==> config.mk <==
export PLATFORM = ihp-sg13g2
export DESIGN_NAME = result_serializer
export DESIGN_NICKNAME = d
export VERILOG_FILES = /design/src/rtl/result_serializer.sv
export SDC_FILE = /design/constraint.sdc
export NUM_CORES = 1
export LEC_CHECK = 0
export BUFFER_PORTS_ARGS = -buffer_cell sg13g2_buf_4
export CAP_MARGIN = 40
export CORE_ASPECT_RATIO = 0.7
export CORE_MARGIN = 25
export CORE_UTILIZATION = 64
export DETAILED_ROUTE_END_ITERATION = 6
export PLACE_DENSITY = 0.85
export SYNTH_ARGS = -nofsm -noshare
export SYNTH_HDL_FRONTEND = slang
export SYNTH_SLANG_ARGS = --single-unit
==> constraint.sdc <==
create_clock -name clk -period 2.5 [get_ports clk]
set_input_delay 0.125 -clock clk [delete_from_list [all_inputs] [get_ports clk]]
set_output_delay 0.125 -clock clk [all_outputs]
set_load 0.05 [all_outputs]
==> src/rtl/result_serializer.sv <==
// rtl/result_serializer.sv - double-banked capture of per-core results, streamed one word per beat
module result_serializer #(
  parameter  int CORENUM = 16,
  parameter  int DW      = 32,
  localparam int IW      = $clog2(CORENUM)
) (
  input  logic                  clk,
  input  logic                  rst,
  input  logic [CORENUM-1:0]    core_done,
  input  logic [CORENUM*DW-1:0] core_data,
  input  logic                  dst_ready,
  output logic                  dst_valid,
  output logic [DW-1:0]         dst_data,
  output logic                  dst_last,
  output logic                  busy,
  output logic                  ovf,
  output logic [15:0]           batch_cnt
);

  localparam logic [IW-1:0] LAST_IDX = IW'(CORENUM - 1);

  typedef enum logic {IDLE, SEND} state_t;

  state_t              state, state_nxt;
  logic [IW-1:0]       idx, idx_nxt;
  logic [DW-1:0]       cap_data [CORENUM];
  logic [CORENUM-1:0]  cap_mask;
  logic [DW-1:0]       shadow   [CORENUM];

  logic full;
  logic hs;
  logic last_hs;
  logic shadow_free;
  logic xfer;
  logic ovf_hit;

  // Handshake, bank-transfer and overflow decode from registered state and inputs
  always_comb begin
    full        = &cap_mask;
    hs          = dst_valid && dst_ready;
    last_hs     = hs && (idx == LAST_IDX);
    shadow_free = (state == IDLE) || last_hs;
    xfer        = full && shadow_free;
    ovf_hit     = (|(core_done & cap_mask)) && !xfer;
  end

  // Next-state and beat index; a transfer on the last beat restarts at word 0 with no gap
  always_comb begin
    state_nxt = state;
    idx_nxt   = idx;
    case (state)
      IDLE: begin
        if (xfer) begin
          state_nxt = SEND;
          idx_nxt   = '0;
        end
      end
      SEND: begin
        if (hs) begin
          if (idx == LAST_IDX) begin
            idx_nxt   = '0;
            state_nxt = xfer ? SEND : IDLE;
          end else begin
            idx_nxt = idx + 1'b1;
          end
        end
      end
      default: begin
        state_nxt = IDLE;
        idx_nxt   = '0;
      end
    endcase
  end

  // State register
  always_ff @(posedge clk) begin
    if (rst) begin
      state <= IDLE;
      idx   <= '0;
    end else begin
      state <= state_nxt;
      idx   <= idx_nxt;
    end
  end

  // Capture bank: first word per core wins; a new word in a transfer cycle starts the next batch
  always_ff @(posedge clk) begin
    if (rst) begin
      cap_mask <= '0;
      for (int i = 0; i < CORENUM; i++) cap_data[i] <= '0;
    end else begin
      for (int i = 0; i < CORENUM; i++) begin
        if (core_done[i] && (xfer || !cap_mask[i])) begin
          cap_data[i] <= core_data[i*DW +: DW];
          cap_mask[i] <= 1'b1;
        end else if (xfer) begin
          cap_mask[i] <= 1'b0;
        end
      end
    end
  end

  // Shadow bank takes the pre-edge capture contents on transfer
  always_ff @(posedge clk) begin
    if (rst) begin
      for (int i = 0; i < CORENUM; i++) shadow[i] <= '0;
    end else if (xfer) begin
      for (int i = 0; i < CORENUM; i++) shadow[i] <= cap_data[i];
    end
  end

  // Sticky overflow and completed-batch counter
  always_ff @(posedge clk) begin
    if (rst) begin
      ovf       <= 1'b0;
      batch_cnt <= '0;
    end else begin
      if (ovf_hit) ovf <= 1'b1;
      if (last_hs) batch_cnt <= batch_cnt + 16'd1;
    end
  end

  assign dst_valid = (state == SEND);
  assign dst_data  = shadow[idx];
  assign dst_last  = dst_valid && (idx == LAST_IDX);
  assign busy      = (state == SEND) || (|cap_mask);

endmodule

# == Word level (Yosys, flattened, before mapping) ==
# Memories as Yosys holds them, arrays and structs flattened. A register that Yosys moved wholly into a read port is not among the register bits.
# Index checks and enable logic that the tools add are counted.
# W data, S select, Z words.
# totals
ramBits,1024
n_memories,2
output_inout_bits,52
word_cells,248
regBits,38
# memory_table
memory,words,width,read_ports,rd_clocked_by_memory_dff,write_ports,line_no,rtl
cap_data,16,32,16,0,16,26,logic [DW-1:0] cap_data [CORENUM];
shadow,16,32,1,1,16,28,logic [DW-1:0] shadow [CORENUM];
# op_classes
addsub,2
bitwise,34
n_eq_ne,3
mux,111
n_reduce_logical,76
# ops
cell,n
$mux W32,32
$mux W1,72
$or A1 B1 Y1,32
$reduce_bool A2 Y1,16
$reduce_or A16 Y1,2
$logic_and A1 B1 Y1,21
$mux W4,5
$logic_or A1 B1 Y1,18
$logic_not A1 Y1,17
$add A16 B1 Y16 const B,1
$and A16 B16 Y16,1
$reduce_and A16 Y1,1
$pmux W4 S2,1
$add A4 B1 Y4 const B,1
$eq A4 B4 Y1 const B,1
$ne A2 B1 Y1 const B,1
$ne A2 B2 Y1 const B,1
$pmux W1 S2,1
$reduce_and A2 Y1,1
$not A1 Y1,1

# == Depth between registers and ports, before layout ==
# Gate-level depths: netlist of run 1.
# logic_depth
depth_word,10
ltp_mapped,11
depth_no_buf,5

# == Least setup slack after synthesis of run 1 ==
# Ideal clock, no wire load.
# synth_timing
path_type,flip-flop to flip-flop
from,register cap_mask[0]
to,memory cap_data[12][30] (netlist: cap_data[1][158])
path_slack_ns,1.018
path_buffers,5
synth_period_minus_slack_ns,1.482
t_arrival_ns,1.349
stages_incl_launch_ff,11
path_cell_list,dfrbpq_1 -> buf_16 -> nand4_1 -> or4_1 -> buf_8 -> buf_16 -> a221oi_1 -> buf_8 -> buf_16 -> nand2b_2 -> a21oi_2
# synth_lines
item,line_no,rtl
from (decl),27,logic [CORENUM-1:0] cap_mask;
from (signal assigned),89,cap_mask <= '0;
"from (signal, indexed assignment)",95,cap_mask[i] <= 1'b1;
"from (signal, indexed assignment)",97,cap_mask[i] <= 1'b0;
to (decl),26,

==> results.md, run 1 <==
* Outcome: complete, but fails checks
* Failing checks: max-fanout violations
* Die area at just over 200000 sq um
* Reg2reg path depth at 10
* Postcts setup bufs at 0
* Slew Viols, Final at 0
* I/O Pins at 583
* Cells after Synth at 4926
* Critical Path Start Type: flop
* Fin area at 131000 sq um
* Drt pass-1 iters at 5
* Via Count at 46794
* Slew HR at 79.0%
* Global-route wire length before repair at 411000 um
* #FFs+latches synth at 1066
* Period utilisation layout at between 90% and 100%
* Final setup violating endpoints at 0
* Total track usage at 18.1%
* GRT overflow at 0
* Row cnt at 87
* CP Capture Type: primary output
* Number of antenna violations at the first check in global routing at 1
* Pleak at 2850 nW
* Fraction of layout cells with a size suffix above 1 at 29.9%
* Routing usage on Metal4 at between 2 and 2.5%
* Pwr Total at 0.0438 W
* CTS tree: built
* CP cell instances: buf_4 -> buf_1 -> buf_1 -> mux4_1 -> mux4_1 -> buf_4
* HP Start: rst
* Max-fanout violation count at 1
* CP Data Arrival Time at 2140 ps
* Setup CP Type: flop to primary output
* Max Fclk at 442 MHz
* Placement Setup Slack at approximately 300 ps
* Clock edge transition at the registers on the reported setup and hold paths at 20 ps
* Vias per cell at slightly above 6
* Busiest grt layer: Metal2
* Final Core Density at 83.7%
* Worst hold path class: input pin to flop
* Setup TNS Final at 0 ps
* Initial DRC Count at 3964
* Dominant cell type by area after synthesis: dfrbpq_1
* PD cells at 335 nW/um^2
* Worst setup margin at between 200 and 250 ps
* Storage cell area at 52200 sq um
* Slowest-stage cell, CP: dfrbpq_1
* Reg-to-reg slack, setup at ~240 ps
* Post-synthesis sequential area ratio at 51.5%
* Placed inst area at between 100000 and 150000 sq um
* Ant diodes at 0
* Routed Metal4 length at 25100 um
* H-tree levels at 5
* Syn. warnings at 1
* Worst Skew at roughly 21 ps
* IO buf count at 582
* Largest net degree at the start of global routing at 17
* Post-route ant nets at 0
* GR Metal2 Demand/Resource at roughly 44%
* CTS root buf: buf_16
* Wire length on Metal2 at approximately 140000 um
* Synthesized area at between 100000 and 150000 sq um
* DR DRC count at 0
* # Taps at 0
* Worst skew pair latency at 420 ps
* End of the worst hold path: shadow[9][1]$_SDFFCE_PN0P_
* Req. time, crit path at roughly 2400 ps
* RSZ-0062 raised after global routing: no
* P&R area growth vs syn at 28.9%
* Die Ht at 383 um
* CTS Buffer Depth at 4
* Area of the multi-input gates at between 30000 and 40000 sq um
* Die width at 526 um
* CTS Buf Count at 183
* Nets at 8041
* Metal3 usage at about 27%
* Hold Vio Cnt, Final at 0
* RR Startpoint: cap_mask[5]$_SDFFE_PP0P_
* Fin crit period at about 2300 ps
* Worst IR Drop VDD at 11.8 mV
* Initial Utilization at approximately two thirds
* Crit Path Max Fanout at 8
* Fraction of synthesized cell area taken by the top area cell type at 51.5%
* Synth top area cells: dfrbpq_1 (52%), nand2_1 (7.6%), a21oi_2 (6.9%), mux4_1 (6.0%), nand2b_2 (6.0%)
* Max_cap viols at 0
* HPWL Detailed at around 200000 um
* Worst-Margin Slew at 526 ps
* Final WL at 291000 um
* Post-synthesis average cell area at roughly 21 sq um
* Worst R2R End: cap_data[1][99]$_SDFFCE_PP0P_
* Fill cells at 4707
* Clk sinks at roughly 1100
* Worst hold path depth at 3
* DR WL Metal3 at 124000 um
* DR WL/cell at roughly 39 um
* Number of global-route vias before repair at 46665
* Synth cell types at 36
* Core area at 156000 sq um
* Final RePlAce weighted congestion at 0.574
* Crit-path max cell delay at 300 ps
==> kinds of logic after synthesis <==
kind of cell	after synthesis	synth area share, %
simple gates	2148	20.5
flops	1066	51.5
xor+xnor	16	0.229
buf+inv	455	9.42
other cells	1	0.00716
compound gates	1078	12.3
mux	162	6.05
==> how the worst max path moves through the flow <==
stage | end | cells after the start
global route | dst_data[7] | 6
detailed placement | cap_data[1][99]$_SDFFCE_PP0P_ | 10
global placement | cap_data[1][126]$_SDFFCE_PP0P_ | 10
finish | dst_data[7] | 6
CTS | dst_data[27] | 5
floorplan | cap_data[1][158]$_SDFFCE_PP0P_ | 10
==> synthesized netlist by cell type (all sizes together) <==
| master | count |
|---|---|
| nand2 | 1546 |
| dfrbpq | 1066 |
| a21oi | 1049 |
| nand2b | 512 |
| buf | 431 |
| mux4 | 160 |
| nor2 | 36 |
| inv | 20 |
| and2 | 17 |
| a221oi | 16 |
| nand4 | 16 |
| xor2 | 12 |
| a22oi | 8 |
| nor4 | 6 |
| nand3 | 5 |
| and4 | 4 |
| o21ai | 4 |
| xnor2 | 4 |
| dlygate4sd2 | 3 |
| nor3 | 3 |
| mux2 | 2 |
| or4 | 2 |
| a21o | 1 |
| and3 | 1 |
| dlygate4sd1 | 1 |
| tiehi | 1 |
==> state kept, by name (all words and copies together) (netlist names), named ones only <==
register / count
shadow: 512
cap_data: 512
ovf: 1
batch_cnt: 16
cap_mask: 16
dst_valid: 1
idx: 4
==> worst max-delay path, delay by kind of cell (launching register included) <==
family	cells	cell delay, ps
multiplexers	2	580
buffers and inverters	4	840
flip-flops	1	300
==> report_power, final <==
part | switching (W) | internal [W]
Sequential | 0.000315 | 0.0237
Clock | 0.00577 | 0.0111
Combinational | 0.00143 | 0.00157
Total | 0.00751 | 0.0363
==> metal layers <==
layer	share of wire [%]	vias to the layer above
Metal5	0.23	-
Metal4	8.6	49
Metal3	43	2556
Metal2	49	22643
Metal1	-	21546
==> timing repair <==
item / in CTS / in global routing
gates resized for setup: 0 / 1
hold buffers: 531 / 0
setup endpoints to repair: 0 / 2
hold endpoints to repair: 532 / 0
==> area by class of cell <==
cell class                      count  share of cell area [%]
Clock buffer                      190                    6.59
Tie cell                         1066                    5.92
Timing Repair Buffer             1769                    17.2
Multi-Input combinational cell   3404                    30.3
Sequential cell                  1066                    39.9
Inverter                           20                  0.0833
==> cells in the final DEF, fill, tap and decap left out, types with 4 or more instances in the layout <==
cell type | netlist | routed
nand2b_2 | 420 | 420
mux4_1 | 160 | 160
xnor2_1 | 4 | 4
buf_16 | 112 | 190
nand2_2 | 480 | 480
and4_1 | 4 | 4
inv_1 | 20 | 20
nand3_1 | 5 | 5
buf_8 | 94 | 23
o21ai_1 | 4 | 4
buf_2 | 19 | 56
a21oi_2 | 480 | 480
dlygate4sd3_1 | 0 | 531
nand2b_1 | 92 | 92
nand2_1 | 1066 | 1066
and2_1 | 17 | 17
dfrbpq_1 | 1066 | 1065
buf_4 | 58 | 594
nor4_1 | 5 | 5
a221oi_1 | 16 | 16
a22oi_1 | 8 | 8
xor2_1 | 12 | 12
nor2_1 | 36 | 36
a21oi_1 | 569 | 569
tiehi | 1 | 1066
buf_1 | 148 | 565
nand4_1 | 16 | 16
==> metrics by stage <==
step,hold slack [ps],cells
after floorplan,220,5991
after global placement,277,6792
after detailed placement,285,6794
after CTS,80.5,7515
after global routing,102,7515
final,165,7515
Power figures use the tool's default switching activity.
==> run 2, diff against run 1 <==
- GPL_TIMING_DRIVEN: default -> 0
==> run 2 against run 1 <==
  * Hold slack improved by 71 ps
  * Fmax fell by 11%
  * Highest routed layer unchanged
  * Clock power barely moved
  * First-iteration DRC count rose by 8.1%
  * Critical path type is now flop to flop
  * Combinational power rose by 24%
  * Sequential share of layout area fell by 2.1 points
  * The flow finishes with violations (max-fanout violations, negative setup slack)
==> results.md, run 2 (synthesis gave the netlist of run 1 again) <==
* Outcome: complete, but fails checks
* Failing checks: max-fanout violations, negative setup slack
* Vias per cell at 6.32
* Commonest non-fill, non-tap cell in the layout: tiehi
* # Taps at 0
* Number of antenna violations at the first check in global routing at 0
* Pleak at between 2000 and 3000 nW
* I/O Pins at 583
* H-tree levels at 5
* Slew Viols, Final at 0
* Max-fanout violation count at 1
* Drt pass-1 iters at 7
* Fin area at 138000 sq um
* Via Count at 48395
* Max_cap viols at 0
* Final Core Density at 88.2%
* Clock edge transition at the registers on the reported setup and hold paths at 30 ps
* Nets at 8186
* Final Non-Filler Cells at 7662
* Area of the multi-input gates at 39600 sq um
* Number of global-route vias before repair at 48181
* Placed inst area at around 120000 sq um
* Clk sinks at 1066
* PD cells at 323 nW/um^2
* Clk pwr share at 37.9%
* Worst Skew at 22.9 ps
* Placement Setup Slack at -737 ps
* Reg-to-reg slack, setup at -30 ps
* Most frequent cells in the layout: tiehi (1066), nand2_1 (1065), dfrbpq_1 (1062), buf_4 (663), a21oi_1 (568)
* Initial Utilization at between 60% and 70%
* Storage cell area at 52200 sq um
* Worst-Margin Slew at 819 ps
* DR DRC count at 0
* Req. time, crit path at 2760 ps
* DR WL Metal3 at 143000 um
* Worst skew pair latency at approximately 420 ps
* Largest net degree at the start of global routing at 17
* Slew HR at about two thirds
* Fraction of layout cells with a size suffix above 1 at around 33%
* Global-route wire length before repair at between 400000 and 500000 um
* Worst R2R End: cap_data[1][11]$_SDFFCE_PN0P_
* CTS Buffer Depth at 4
* Hold Vio Cnt, Final at 0
* Initial DRC Count at ~4300
* Final setup violating endpoints at 1
* Period utilisation layout at 101%
* Post-route ant nets at 0
* Internal power at 0.0368 W
* Worst IR Drop VDD at 10.4 mV
* Worst hold path depth at 4
* Row cnt at 87
* Switch share at between 10% and 20%
* Setup CP Type: flop to flop
* CTS Buf Count at around 180
* Flop pwr share at 53.8%
* Final RePlAce weighted congestion at between 0.5 and 0.6
* CP Capture Type: flop
* IO buf count at 580
* Critical Path Start Type: flop
* RR Startpoint: idx[2]$_SDFFE_PP0P_
* Wire length on Metal2 at between 100000 and 150000 um
* CTS root buf: buf_16
* Top flop regs: cap_data: 512 flops, shadow: 512 flops
* Die area at 201000 sq um
* Die width at 526 um
* Fin crit period at approximately 2500 ps
* HPWL Detailed at 230000 um
* End of the worst hold path: cap_data[1][166]$_SDFFCE_PP0P_
* HP Start: rst
* Routed Metal4 length at 31500 um
* Worst setup margin at -29.1 ps
* Comb pwr share at 8.3%
* Sw Pwr at about 0.0077 W
* Die Ht at 383 um
* P&R area growth vs syn at 36.0%
* Setup TNS Final at -29.1 ps
* DP Cell Count at around 6900
* Reg2reg path depth at 14
* CP Data Arrival Time at between 2000 and 3000 ps
* CTS tree: built
* Fill cells at around 4200
* GRT overflow at 0
* Final WL at 326000 um
* Total track usage at 20.1%
* Max Fclk at 395 MHz
* Crit Path Max Fanout at 8
* DR WL/cell at 42.6 um
* Core area at 156000 sq um
* Worst hold path class: input pin to flop
-- run 2: how the worst max path moves through the flow --
stage | from | to | slack [ps] | cells past startpoint
2_1_floorplan | cap_mask[0]$_SDFFE_PP0P_ | cap_data[1][158]$_SDFFCE_PP0P_ | 1020 | 10
3_3_place_gp | cap_mask[1]$_SDFFE_PP0P_ | cap_data[1][28]$_SDFFCE_PN0P_ | 230 | 10
3_5_place_dp | idx[0]$_SDFFE_PP0P_ | cap_data[1][6]$_SDFFCE_PN0P_ | -740 | 14
4_1_cts | cap_mask[6]$_SDFFE_PP0P_ | cap_data[1][95]$_SDFFCE_PP0P_ | 1 | 12
5_1_grt | cap_mask[8]$_SDFFE_PP0P_ | cap_data[1][11]$_SDFFCE_PN0P_ | -80 | 12
6_report | idx[2]$_SDFFE_PP0P_ | cap_data[1][11]$_SDFFCE_PN0P_ | -30 | 14
-- run 2: repair_timing --
action                                  4_1_cts  5_1_grt
endpoints found under the hold margin       532        0
endpoints found under the setup margin      448      456
gates resized for setup                      70       42
hold buffers                                529        0
setup buffers                                 5        4
pin swaps                                     9       12
-- run 2: metal layers --
metal,vias up,share of wire [%],global-route usage [%]
Metal1,21862,-,-
Metal2,23326,45,45.5
Metal3,3036,44,32.3
Metal4,171,9.6,3.65
Metal5,-,1.4,0.559
-- run 2: power by group through the flow --
stage / clock [W] / combinational, W / sequential [W]
finish: 0.0169 / 0.00371 / 0.0239
global route: 0.0173 / 0.00386 / 0.0239
CTS: 0.0164 / 0.00347 / 0.0239
detailed placement: 0 / 0.00293 / 0.0241
global placement: 0 / 0.00271 / 0.0241
floorplan: 0 / 0.00183 / 0.0240
-- run 2: worst max-delay path: stages (launching register included) --
cell and delay [ps]:
dfrbpq_1 180, buf_4 100, and4_1 190, nand2_2 90, buf_16 90, buf_4 110
buf_16 90, buf_4 90, a221oi_1 660, buf_8 240, buf_8 100, buf_16 80
buf_4 120, nand2_2 120, a21oi_2 120
-- run 2: layout make-up --
class                      instances  area share (%)
sequential                      1066            37.9
multi-input combinational       3404            28.7
timing repair buffer            1481            14.6
buffer                           433            6.82
clock buffer                     190            6.25
tie                             1066            5.61
inverter                          20          0.0790
antenna                            2         0.00790
-- run 2: through the flow --
step / power [W] / hold WS, ps
5_1_grt: 0.0451 / 148
2_1_floorplan: 0.0258 / 220
6_report: 0.0445 / 236
3_5_place_dp: 0.0270 / 286
4_1_cts: 0.0437 / 131
3_3_place_gp: 0.0268 / 279
